--- config.mk ---
export PLATFORM = ihp-sg13g2
export DESIGN_NAME = pipe_stage_skid
export DESIGN_NICKNAME = d
export VERILOG_FILES = /design/src/rtl/core_pipe_pkg.sv /design/src/rtl/dff_en_w.sv /design/src/rtl/pipe_stage_skid.sv
export SDC_FILE = /design/constraint.sdc
export NUM_CORES = 1
export LEC_CHECK = 0
export CAP_MARGIN = 20
export CORE_MARGIN = 30
export CORE_UTILIZATION = 55
export CTS_CLUSTER_SIZE = 8
export DETAILED_ROUTE_END_ITERATION = 8
export DONT_BUFFER_PORTS = 1
export GPL_TIMING_DRIVEN = 0
export HOLD_SLACK_MARGIN = 0.05
export PLACE_DENSITY_LB_ADDON = 0.1
export SYNTH_ARGS = -nofsm -noshare
export SYNTH_HDL_FRONTEND = slang
export SYNTH_SLANG_ARGS = --single-unit
--- constraint.sdc ---
create_clock -name clk -period 1.57 [get_ports clk]
set_input_delay 0.0785 -clock clk [delete_from_list [all_inputs] [get_ports clk]]
set_output_delay 0.0785 -clock clk [all_outputs]
set_load 0.03 [all_outputs]
--- src/rtl/core_pipe_pkg.sv ---
// core_pipe_pkg: shared occupancy type and state encoding for pipeline stages
package core_pipe_pkg;
  typedef logic [1:0] pipe_occ_t;
  localparam pipe_occ_t OCC_EMPTY = 2'd0;
  localparam pipe_occ_t OCC_HALF = 2'd1;
  localparam pipe_occ_t OCC_FULL = 2'd2;
  // State codes equal the occupancy count so occupancy is a plain cast
  typedef enum logic [1:0] {
    ST_EMPTY = OCC_EMPTY,
    ST_HALF = OCC_HALF,
    ST_FULL = OCC_FULL
  } pipe_state_t;
endpackage

--- src/rtl/dff_en_w.sv ---
// dff_en_w: WIDTH-bit flop with synchronous reset to RESET_DATA and load enable
module dff_en_w #(
  parameter int WIDTH = 32,
  parameter logic [WIDTH-1:0] RESET_DATA = '0
) (
  input logic clk,
  input logic reset,
  input logic en,
  input logic [WIDTH-1:0] d_i,
  output logic [WIDTH-1:0] q_o
);
  logic [WIDTH-1:0] q_q;
  always_ff @(posedge clk) q_q <= reset ? RESET_DATA : en ? d_i : q_q;
  assign q_o = q_q;
endmodule

--- src/rtl/pipe_stage_skid.sv ---
// pipe_stage_skid: registered valid/ready pipeline stage with a one-entry skid buffer and flush
module pipe_stage_skid
  import core_pipe_pkg::*;
#(
  parameter int WIDTH = 32,
  parameter logic [WIDTH-1:0] RESET_DATA = '0,
  parameter bit CLEAR_ON_FLUSH = 1'b1
) (
  input logic clk,
  input logic reset,
  input logic flush,
  input logic in_valid,
  input logic [WIDTH-1:0] in_data,
  output logic in_ready,
  output logic out_valid,
  output logic [WIDTH-1:0] out_data,
  input logic out_ready,
  output pipe_occ_t occupancy
);
  pipe_state_t st_q, st_d;
  logic accept, emit, main_en, skid_en, main_from_skid, data_clr;
  logic [WIDTH-1:0] main_q, skid_q, main_d;
  // Both handshake outputs decode only the state register, so no out_ready -> in_ready path exists
  assign out_valid = st_q != ST_EMPTY;
  assign in_ready = st_q != ST_FULL;
  assign out_data = main_q;
  assign occupancy = pipe_occ_t'(st_q);
  assign accept = in_valid & in_ready;
  assign emit = out_valid & out_ready;
  assign data_clr = reset | (flush & CLEAR_ON_FLUSH);
  assign main_d = main_from_skid ? skid_q : in_data;
  always_ff @(posedge clk) st_q <= reset ? ST_EMPTY : st_d;
  always_comb begin
    st_d = st_q;
    main_en = 1'b0;
    skid_en = 1'b0;
    main_from_skid = 1'b0;
    case (st_q)
      ST_EMPTY: begin
        st_d = accept ? ST_HALF : ST_EMPTY;
        main_en = accept;
      end
      ST_HALF: begin
        st_d = accept ? (emit ? ST_HALF : ST_FULL) : (emit ? ST_EMPTY : ST_HALF);
        main_en = accept & emit;
        skid_en = accept & !emit;
      end
      ST_FULL: begin
        st_d = emit ? ST_HALF : ST_FULL;
        main_en = emit;
        main_from_skid = emit;
      end
      default: st_d = ST_EMPTY;
    endcase
    // Squash: beats accepted this cycle are discarded and nothing new is loaded
    if (flush) begin
      st_d = ST_EMPTY;
      main_en = 1'b0;
      skid_en = 1'b0;
    end
  end
  dff_en_w #(.WIDTH(WIDTH), .RESET_DATA(RESET_DATA)) u_main (
    .clk(clk), .reset(data_clr), .en(main_en), .d_i(main_d), .q_o(main_q)
  );
  dff_en_w #(.WIDTH(WIDTH), .RESET_DATA(RESET_DATA)) u_skid (
    .clk(clk), .reset(data_clr), .en(skid_en), .d_i(in_data), .q_o(skid_q)
  );
endmodule

Word level (Yosys, flattened, before mapping)
Index checks and enable logic that the tools add are counted.
{"block": "word_totals", "elab_cells": 26, "input_bits": 37, "out_inout_bits": 36, "reg_bits": 66}
{"block": "op_classes", "muxes": 11, "reduce_logical": 4, "bitwise_logic": 5, "n_eq_ne": 3}
{"cell": "$mux 32", "n": 1}
{"cell": "$mux 1", "n": 6}
{"cell": "$pmux 2 s3", "n": 1}
{"cell": "$and 1x1->1", "n": 4}
{"cell": "$mux 2", "n": 2}
{"cell": "$pmux 1 s3", "n": 1}
{"cell": "$eq 2x1->1 const B", "n": 1}
{"cell": "$eq 2x2->1 const B", "n": 1}
{"cell": "$logic_not 2->1", "n": 1}
{"cell": "$ne 2x2->1 const B", "n": 1}
{"cell": "$reduce_bool 2->1", "n": 1}
{"cell": "$reduce_or 2->1", "n": 1}
{"cell": "$logic_not 1->1", "n": 1}
{"cell": "$or 1x1->1", "n": 1}

Logic depth before layout (Yosys ltp)
Gate-level depths: netlist (run 1).
{"block": "logic_depth", "depth_word": 6, "mapped_depth": 6, "depth_no_buf": 4}

Cells and area by module
A second synthesis (run 1) with hierarchy kept.
{"block": "hier_totals", "cells_unflattened": 334, "hier_area_um2": 6575.3}
{"mod": "dff_en_w", "seq_area_each_um2": 1567.6, "n_inst": 2, "area_each_um2": 2834.1, "cells_per_inst": 140}
{"mod": "pipe_stage_skid", "seq_area_each_um2": 98.0, "n_inst": 1, "area_each_um2": 907.2, "cells_per_inst": 54}

Worst setup path before layout (run 1)
Ideal clock, no wire load.
{"block": "synth_timing", "path_type": "reg-to-reg", "startpoint": "register st_q[1] (netlist: occupancy[1])", "endpoint": "register u_main.q_q[23] (netlist: u_main.q_o[23])", "setup_ns": 0.131, "synth_period_minus_slack_ns": 1.118, "setup_slack_ns": 0.452, "path_buffers": 2, "path_stages_with_launch": 7, "required_ns": 1.439, "t_arrival_ns": 0.987, "path_cell_list": "dfrbpq_1 mux2_1 a22oi_1 buf_8 buf_16 nor2b_2 nor3_2"}
{"block": "synth_between", "elab_chain_len": 5, "word_cells_on_any_way": 12, "classes_between": "eq/ne (3); mux (4); bitwise (3); reduce/logical (2)"}
{"item": "start: declaration", "line": "pipe_stage_skid.sv:20", "rtl": "pipe_state_t st_q, st_d;"}
{"item": "start signal: assignment", "line": "pipe_stage_skid.sv:32", "rtl": "always_ff @(posedge clk) st_q <= reset ? ST_EMPTY : st_d;"}
{"item": "$ne 2x2->1 or $reduce_bool 2->1 (tied branches)", "line": "pipe_stage_skid.sv:25, pipe_stage_skid.sv:24"}
{"item": "$and 1x1->1 (on tied branches)", "line": "pipe_stage_skid.sv:28, pipe_stage_skid.sv:29"}
{"item": "$and 1x1->1", "line": "pipe_stage_skid.sv:45", "rtl": "main_en = accept & emit;"}
{"item": "$pmux 1 s3", "line": "pipe_stage_skid.sv:38", "rtl": "case (st_q)"}
{"item": "$mux 1", "line": "pipe_stage_skid.sv:56", "rtl": "if (flush) begin"}
{"item": "end signal: assignment", "line": "dff_en_w.sv:13", "rtl": "always_ff @(posedge clk) q_q <= reset ? RESET_DATA : en ? d_i : q_q;"}
{"item": "end: declaration", "line": "dff_en_w.sv:12", "rtl": "logic [WIDTH-1:0] q_q;"}
Parallel ways exist; a longest one is shown, timed or not.
A chain may end at the register's enable or synchronous reset.

Final worst setup path (run 1)
{"block": "layout_timing", "startpoint": "register st_q[1] (netlist: occupancy[1])", "endpoint": "register u_main.q_q[9] (netlist: u_main.q_o[9])"}
Same word-level chain as after synthesis.

==> flow_summary.ini, run 1 <==
[grt]
first_global_vias = 2722
antenna_found_initial = 0
metal2_usage_pct = 15.5
grt.busiest_layer = Metal2
gr-usage-metal4_pct = 0
grt-ovfl-total = 0
grt_max_degree = 17
track_usage_pct = 6.17
grtUsagemetal3_pct = 9.79
grt_first_pass_wirelength_um = 19200

[floorplanning]
num_io_pins = 73
taps = 0
rows = 28
dieArea_um2 = 28300
fp.coreArea_um2 = 11400
initial_core_util_pct = 56.5
die_w_um = 168
fp.dieH_um = 168

[final_layout]
num-fill-cells = 521
final_layout_size_suffix_gt1_share_pct = 24.1
num-nets-final = 514
n_antenna_cell = 0
area_growth_pct = 26.3

[clocking]
htreeDepth = 4
clk_path_buf_depth = 2
clock-sinks = 66
clk_latency_ns = 0.33
cts_setup_buffers = 0
cts_tree = done
clk_root_buffer_cell = buf_4
cts_made_buffers = 17
clkTransAtPathRegs_ns = 0.03

[timing]
period_needed_ns = 1.47
final-max-slew-violation-count = 0
fin_skew_ns = 0.00312
setup_violations = 0
slew_headroom_pct = 89.0
fin_tns_setup_ns = 0
finalCritPeriodShare_pct = 93.5
worst_slack_ns = 0.102
max_freq_mhz = 681
rsz0062_at_grt = false
tightest_slew_ns = 0.276
hold_violations = 0
drv_fanout = 1

[drt]
metal2_length_um = 7000
wl_um = 12500
metal3_length_um = 5460
wl_per_cell_um = 25.6
drtAntennaViolNets = 0
wl_metal4_um = 54
drc = 0
drtIter0Drc = 93
drt-pass1-iter-count = 4
via_per_inst = 5.19
vias = 2536

[synthesis]
synth_cell_types = 22
syn_inst = 335
synth_area_per_cell_um2 = 19.3
synth_seq_cells = 66
yosysSeqAreaShare_pct = 50.1
synth.yosys.warnings = 1
netlist_area_um2 = 6460

[power_and_ir_drop]
power_density_nw_per_um2 = 499
internal-power_mw = 3.34
clockPowerShare_pct = 31.9
power_mw = 4.07
power_frac_comb_pct = 9.2
irDropWorstVdd_mv = 10.1
p_leak_nw = 263
switching_power_mw = 0.731
pwr-share-seq_pct = 58.9
switching_share_pct = 18.0

[run]
maxCapViolCount = 0

[critical_path]
worstReg2RegStart = occupancy[1]
worstSetupStartpointType = flip-flop
crit_start = occupancy[1]
r2r_setup_slack_ns = 0.10
path_max_fanout = 8
end_kind = flip-flop
cp.required_ns = 1.77
path_class = flip-flop to flip-flop
worstPathArrival_ns = 1.67

[placed_design]
dpl.hpwl_um = 9710
post-place-ws_ns = -0.420
port_buffers = 0
gp_congestion = 0.514

[min_path]
holdCritPathClass = input pin to flip-flop
hp-start = flush

[run_status]
failed_checks = fanout limit
status = finished with violations
final timing paths:
path | to | depth (start not counted)
worst min register to register | u_skid.q_o[24] | 2
worst max register to register | u_main.q_o[9] | 8
worst min-delay path | u_main.q_o[31] | 4
worst max-delay path | u_main.q_o[9] | 8
metrics by stage:
| step | std cells | hold slack [ns] | util (%) | instance area, um2 |
|---|---|---|---|---|
| global route | 489 | 0.0502 | 71.3 | 8150 |
| finish | 489 | 0.0682 | 71.3 | 8150 |
| detailed placement | 423 | 0.190 | 62.1 | 7090 |
| floorplan | 400 | 0.184 | - | 6930 |
| global placement | 400 | 0.187 | 60.6 | 6930 |
| CTS | 488 | 0.0615 | 71.1 | 8130 |
cell type report:
class | instances | area (um2) | share of cell area (%)
buffer | 26 | 512 | 6.28
sequential | 66 | 3240 | 39.7
clock inverter | 14 | 76.2 | 0.935
timing repair buffer | 58 | 755 | 9.26
clock buffer | 17 | 392 | 4.81
tie | 66 | 479 | 5.88
inverter | 2 | 10.9 | 0.134
multi-input combinational | 240 | 2690 | 33.0
power by group through the flow:
stage / Sequential [mW] / Combinational [mW] / Clock [mW]
finish: 2.40 / 0.375 / 1.30
CTS: 2.40 / 0.372 / 1.31
global route: 2.40 / 0.407 / 1.38
floorplan: 2.41 / 0.258 / 0
detailed placement: 2.42 / 0.313 / 0
global placement: 2.42 / 0.291 / 0
repair_timing:
| action | 4_1_cts | 5_1_grt |
|---|---|---|
| endpoints found under the hold margin | 66 | 1 |
| gates resized for setup | 4 | 4 |
| endpoints found under the setup margin | 32 | 21 |
| hold buffers | 34 | 1 |
| gates cloned | 0 | 0 |
Yosys cell counts (all sizes together):
cell type | instances | area share (%)
nand2b | 3 | 0.42
mux2 | 33 | 9.3
buf | 26 | 7.9
dfrbpq | 66 | 50
nand3b | 1 | 0.20
o21ai | 1 | 0.14
a22oi | 2 | 0.34
nor2 | 33 | 4.4
inv | 2 | 0.17
nor2b | 34 | 6.4
nor3 | 32 | 8.1
a21oi | 32 | 4.5
tiehi | 1 | 0.11
or2 | 1 | 0.14
nand2 | 67 | 7.5
a221oi | 1 | 0.22
cells by family after synthesis:
group | share of synthesized area, %
and+or+nand+nor | 27.2
DFF | 50.1
AOI/OAI and AO/OA | 5.20
muxes | 9.27
buffers and inverters | 8.09
other | 0.112
registers in the layout, summed over array words and instances (netlist names):
signal / count
u_main.q_o: 32
occupancy: 2
u_skid.q_o: 32
cell usage in the layout (no fill, tap or decap), drive strengths merged:
master	instances
a221oi	1
or2	1
mux2	33
nand2	67
buf	66
o21ai	1
nor2	33
nor3	32
a21oi	32
dfrbpq	66
nor2b	34
dlygate4sd3	35
nand2b	3
tiehi	66
inv	16
nand3b	1
a22oi	2
critical path, cell delays in order, from the launching register on:
cell	delay [ns]
dfrbpq_2	0.28
mux2_1	0.21
a22oi_1	0.14
buf_8	0.12
buf_4	0.17
buf_16	0.11
buf_2	0.15
nor2_2	0.07
nor3_2	0.09
metal layers:
| layer | up-vias | share of wire [%] |
|---|---|---|
| Metal1 | 1385 | - |
| Metal2 | 1140 | 56 |
| Metal3 | 11 | 44 |
| Metal4 | 0 | 0.43 |
| Metal5 | - | 0 |
No activity file was read; power rests on OpenSTA's default activity.
==> inputs of run 2 (changes only) <==
--- a/config.mk
+++ b/config.mk
@@ -8,6 +8,7 @@
 export CAP_MARGIN = 20
 export CORE_MARGIN = 30
 export CORE_UTILIZATION = 55
+export CTS_BUF_LIST = sg13g2_buf_8
 export CTS_CLUSTER_SIZE = 8
 export DETAILED_ROUTE_END_ITERATION = 8
 export DONT_BUFFER_PORTS = 1
==> run 2 against run 1 <==
  * The flow still finishes with violations (fanout limit)
  * Setup slack is essentially flat
  * Largest power group unchanged
  * Clock-buffer cell count is the same
  * Core utilization shrank 0.21 points
  * Cell area shrank 0.29%
  * Final cell count shrank 0.41%
  * Sequential power is essentially flat
  * Global-route usage grew 0.16 points
  * Die area is the same
  * Register-to-register slack is essentially flat
  * Non-clock buffer count shrank 2
  * Clock power is essentially flat
==> flow_summary.ini, run 2 (same netlist as run 1, synthesis figures left out) <==
[critical_path]
crit_slowest_cell = dfrbpq_2
end_kind = flip-flop
cp.required_ns = 1.66
worstPathArrival_ns = 1.56
worstSetupStartpointType = flip-flop
crit_chain = mux2_1 > a22oi_1 > buf_8 > buf_4 > buf_16 > buf_2 > nor2_2 > nor3_2
crit_path_max_incr_delay_ns = 0.28
path_max_fanout = 8
path_class = flip-flop to flip-flop

[final_layout]
final_cell_mix = nand2_1 (67), tiehi (66), dfrbpq_1 (65)
mostFrequentLayoutCell = nand2_1
seq_area_um2 = 3240
n_antenna_cell = 0
final_layout_size_suffix_gt1_share_pct = 24.2
num-nets-final = 512
design_area_um2 = 8130
area_growth_pct = 25.9
final_core_util_pct = 71.1
multi_input_area_um2 = 2690
num-fill-cells = 526

[grt]
antenna_found_initial = 0
grt_max_degree = 17
grt_first_pass_wirelength_um = 19700
track_usage_pct = 6.33
grt-ovfl-total = 0
first_global_vias = 2737

[power_and_ir_drop]
p_leak_nw = 264
power_frac_comb_pct = 9.0
internal-power_mw = 3.36
pwr-share-seq_pct = 58.8
irDropWorstVdd_mv = 10.1
power_density_nw_per_um2 = 502
switching_power_mw = 0.724
switching_share_pct = 17.7
clockPowerShare_pct = 32.2

[floorplanning]
fp.coreArea_um2 = 11400
taps = 0
dieArea_um2 = 28300
num_io_pins = 73
rows = 28
fp.dieH_um = 168
initial_core_util_pct = 56.5
die_w_um = 168

[timing]
period_needed_ns = 1.47
finalCritPeriodShare_pct = 93.5
fin_tns_setup_ns = 0
drv_fanout = 1
slew_headroom_pct = 89.2
setup_violations = 0
worst_hold_slack_ns = 0.0711
rsz0062_at_grt = false
hold_violations = 0
tightest_slew_ns = 0.270
final-max-slew-violation-count = 0
max_freq_mhz = 681
fin_skew_ns = 0.00296

[drt]
vias = 2565
wl_um = 12900
wl_per_cell_um = 26.5
drtIter0Drc = 94
via_per_inst = 5.27
drtAntennaViolNets = 0
drc = 0
drt-pass1-iter-count = 4

[clocking]
clk_path_buf_depth = 2
htreeDepth = 4
clkTransAtPathRegs_ns = 0.03
clk_latency_ns = 0.22
clk_root_buffer_cell = buf_8
cts_made_buffers = 17
cts_tree = done
clock-sinks = 66

[placed_design]
gp_congestion = 0.514
dpl.hpwl_um = 9710
port_buffers = 0
placed_area_um2 = 7090

[run_status]
failed_checks = fanout limit
status = finished with violations

[min_path]
holdCritPathClass = input pin to flip-flop

[run]
maxCapViolCount = 0
run 2: cell type report:
class / count / area share, %
Clock inverter: 14 / 0.938
Timing Repair Buffer: 56 / 8.88
Inverter: 2 / 0.134
Sequential cell: 66 / 39.8
Clock buffer: 17 / 4.93
Buffer: 26 / 6.29
Multi-Input combinational cell: 240 / 33.1
Tie cell: 66 / 5.89
run 2: final timing paths:
check,startpoint,end,cells after the start,slack [ns]
worst min-delay path,in_valid,occupancy[0],3,0.07
worst max register to register,occupancy[1],u_main.q_o[9],8,0.10
worst max-delay path,occupancy[1],u_main.q_o[9],8,0.10
worst min register to register,u_skid.q_o[10],u_skid.q_o[10],2,0.30
run 2: through the flow:
stage	instances	power (mW)	setup WS [ns]
6_report	487	4.08	0.102
4_1_cts	487	4.10	0.00242
5_1_grt	487	4.20	0.0152
3_3_place_gp	400	2.71	0.335
3_5_place_dp	423	2.74	-0.420
2_1_floorplan	400	2.67	0.452
run 2: layer usage:
layer	GRT usage, %	wire length [um]	vias to the layer above
Metal5	0	0	-
Metal4	0	109	0
Metal3	10.3	5700	23
Metal2	15.6	7080	1158
Metal1	-	-	1384
run 2: critical path, delay by kind of cell (launching register included):
kind	cells	cell delay (ns)
mux	1	0.21
buf+inv	4	0.55
flops	1	0.28
compound gates	1	0.14
simple gates	2	0.16
run 2: power groups by stage:
stage	Sequential [mW]	Combinational [mW]	Clock, mW
3_5_place_dp	2.42	0.313	0
5_1_grt	2.41	0.397	1.40
4_1_cts	2.40	0.366	1.33
3_3_place_gp	2.42	0.291	0
6_report	2.40	0.368	1.31
2_1_floorplan	2.41	0.258	0
run 2: repair_timing:
item	CTS	global route
resized for setup	4	4
gates cloned	0	0
setup endpoints to repair	32	21
hold buffers	33	0
setup buffers	0	0
hold endpoints to repair	33	0
==> inputs of run 3 (changes only) <==
--- a/config.mk
+++ b/config.mk
@@ -6,8 +6,10 @@
 export NUM_CORES = 1
 export LEC_CHECK = 0
 export CAP_MARGIN = 20
+export CELL_PAD_IN_SITES_DETAIL_PLACEMENT = 1
+export CELL_PAD_IN_SITES_GLOBAL_PLACEMENT = 2
 export CORE_MARGIN = 30
-export CORE_UTILIZATION = 55
+export CORE_UTILIZATION = 47
 export CTS_BUF_LIST = sg13g2_buf_8
 export CTS_CLUSTER_SIZE = 8
 export DETAILED_ROUTE_END_ITERATION = 8
@@ -17,4 +19,5 @@
 export PLACE_DENSITY_LB_ADDON = 0.1
 export SYNTH_ARGS = -nofsm -noshare
 export SYNTH_HDL_FRONTEND = slang
+export SYNTH_HIERARCHICAL = 1
 export SYNTH_SLANG_ARGS = --single-unit
==> run 3 against run 2 <==
  * The run still ends with fanout limit unresolved
  * Sequential power decreased by 3%
  * First-iteration DRC count decreased by 27%
  * Final cell count increased by 0.62%
  * Hold slack improved by 0.0020 ns
  * Largest power group unchanged
  * Global-route usage decreased by 0.11 points
  * Clock-buffer cell count unchanged
  * Maximum frequency increased by 1.3%
  * Largest cell class unchanged
  * Sequential cell count unchanged
  * Critical path type unchanged
==> flow_summary.ini, run 3 <==
[placed_design]
dpl.cell_count = 420
port_buffers = 0
dpl.hpwl_um = 10300
gp_congestion = 0.489
placed_area_um2 = 7200

[critical_path]
path_max_fanout = 8
worstPathArrival_ns = 1.55
worstReg2RegStart = occupancy[0]
r2r_end = u_skid/q_o[16]
end_kind = flip-flop
reg2reg_depth = 9
worstSetupStartpointType = flip-flop
cp.required_ns = 1.67
r2r_setup_slack_ns = 0.12
path_class = flip-flop to flip-flop

[drt]
drtAntennaViolNets = 0
wl_um = 14000
vias = 2565
drt-pass1-iter-count = 4
via_per_inst = 5.23
drc = 0
wl_per_cell_um = 28.6
drtIter0Drc = 69

[run_status]
failed_checks = fanout limit
status = finished with violations

[timing]
final-max-slew-violation-count = 0
finalCritPeriodShare_pct = 92.3
setup_violations = 0
rsz0062_at_grt = false
slew_headroom_pct = 88.5
drv_fanout = 1
period_needed_ns = 1.45
tightest_slew_ns = 0.289
max_freq_mhz = 690
fin_skew_ns = 0.00296
worst_hold_slack_ns = 0.0731
hold_violations = 0

[clocking]
clock-sinks = 66
cts_made_buffers = 17
clk_path_buf_depth = 2
cts_tree = done
clk_latency_ns = 0.23
clk_root_buffer_cell = buf_8
htreeDepth = 4
clkTransAtPathRegs_ns = 0.03

[synthesis]
synth_top_area_cell = dfrbpq_1
synth_seq_cells = 66
synthTopCellsByArea = dfrbpq_1 (49%), a21oi_2 (12%), nand2b_1 (9.0%)
synth_mux_area_share_pct = 8.91
netlist_area_um2 = 6580
yosys.area_share.simple_pct = 17.4
yosys.area.top_type_share_pct = 49.2
synth_compound_area_share_pct = 14.0
synth_comb_area_leader = simple AND/OR/NAND/NOR gates
synth.yosys.warnings = 5
synth_area_per_cell_um2 = 19.7
syn_inst = 334
yosysSeqAreaShare_pct = 49.2
synth_flop_cell = dfrbpq_1
synth.most_common_cell = dfrbpq_1
yosys-top-cells-count = dfrbpq_1 (66), nand2_1 (65), nand2b_1 (65)
synth_xor_area_share_pct = 0
synth_cell_types = 21

[floorplanning]
taps = 0
fp.dieH_um = 178
dieArea_um2 = 31800
initial_core_util_pct = 47.7
die_w_um = 178
num_io_pins = 73
rows = 31
fp.coreArea_um2 = 13800

[final_layout]
mostFrequentLayoutCell = tiehi
final_layout_size_suffix_gt1_share_pct = 24.5
area_growth_pct = 27.0
design_area_um2 = 8350
finalNonFillerCells = 490
n_antenna_cell = 0
num-fill-cells = 872
final_cell_mix = tiehi (66), nand2_1 (65), nand2b_1 (65)
num-nets-final = 515

[run]
maxCapViolCount = 0

[grt]
grt_first_pass_wirelength_um = 21400
track_usage_pct = 6.22
grt-ovfl-total = 0
first_global_vias = 3008
antenna_found_initial = 0
grt_max_degree = 17

[power_and_ir_drop]
p_leak_nw = 357
power_mw = 3.92
power_density_nw_per_um2 = 469
irDropWorstVdd_mv = 6.23

[min_path]
hold_depth = 3
holdCritPathClass = input pin to flip-flop
hp-start = in_data[22]
hold_end = u_main/q_o[22]
==> run 3: worst max-delay path by stage <==
stage / start / to / slack, ns / depth (start not counted)
5_1_grt: occupancy[1] / u_main/q_o[6] / 0.02 / 8
6_report: occupancy[0] / u_skid/q_o[16] / 0.12 / 9
2_1_floorplan: occupancy[1] / u_main/q_o[22] / 0.24 / 8
4_1_cts: occupancy[0] / u_skid/q_o[12] / 0.004 / 9
3_5_place_dp: occupancy[1] / u_main/q_o[19] / -0.63 / 10
3_3_place_gp: occupancy[1] / u_main/q_o[20] / 0.03 / 8
==> run 3: what timing repair did <==
action | 4_1_cts | 5_1_grt
endpoints found under the setup margin | 64 | 56
resized for setup | 11 | 8
hold endpoints to repair | 34 | 0
setup buffers | 2 | 0
hold buffers | 37 | 0
pin swaps | 1 | 0
==> run 3: per-stage QoR <==
stage | TNS [ns] | util (%) | setup WS [ns]
floorplan | 0 | - | 0.238
global placement | 0 | 51.0 | 0.0343
detailed placement | -26.68 | 52.2 | -0.634
CTS | 0 | 60.4 | 0.00435
global route | 0 | 60.6 | 0.0161
finish | 0 | 60.6 | 0.121
==> run 3: cells by family (layout without fill, tap and decap cells) <==
family	count (synthesis)	after routing
other	3	66
AOI/OAI and AO/OA	68	68
muxes	32	32
DFF	66	66
buffers and inverters	26	119
and+or+nand+nor	139	139
==> run 3: critical path, stage by stage, from the launching register on <==
cell and delay, ns:
dfrbpq_2 0.26, nor2b_2 0.16, nand2_1 0.08, nor2_2 0.11
buf_16 0.10, buf_4 0.15, buf_16 0.10, buf_1 0.16
nand2b_1 0.13, a21oi_2 0.06
==> run 3: where the power goes <==
part	total [mW]	switching (mW)	internal, mW
sequential	2.33	0.0269	2.30
clock	1.33	0.515	0.813
combinational	0.261	0.111	0.149
total	3.92	0.653	3.27
==> run 3: routing by layer <==
layer	part of all wire [%]	routed length [um]	global-route usage (%)
Metal5	0	0	0
Metal4	0.51	71	0
Metal3	42	5890	9.63
Metal2	57	8030	15.9
==> run 3: cell type report <==
class / count / area, um2 / area share, %
clock inverter: 14 / 76.2 / 0.912
timing repair buffer: 62 / 826 / 9.88
clock buffer: 17 / 401 / 4.80
buffer: 25 / 659 / 7.89
tie: 66 / 479 / 5.74
sequential: 66 / 3240 / 38.8
multi-input combinational: 239 / 2670 / 32.0
inverter: 1 / 5.44 / 0.0652
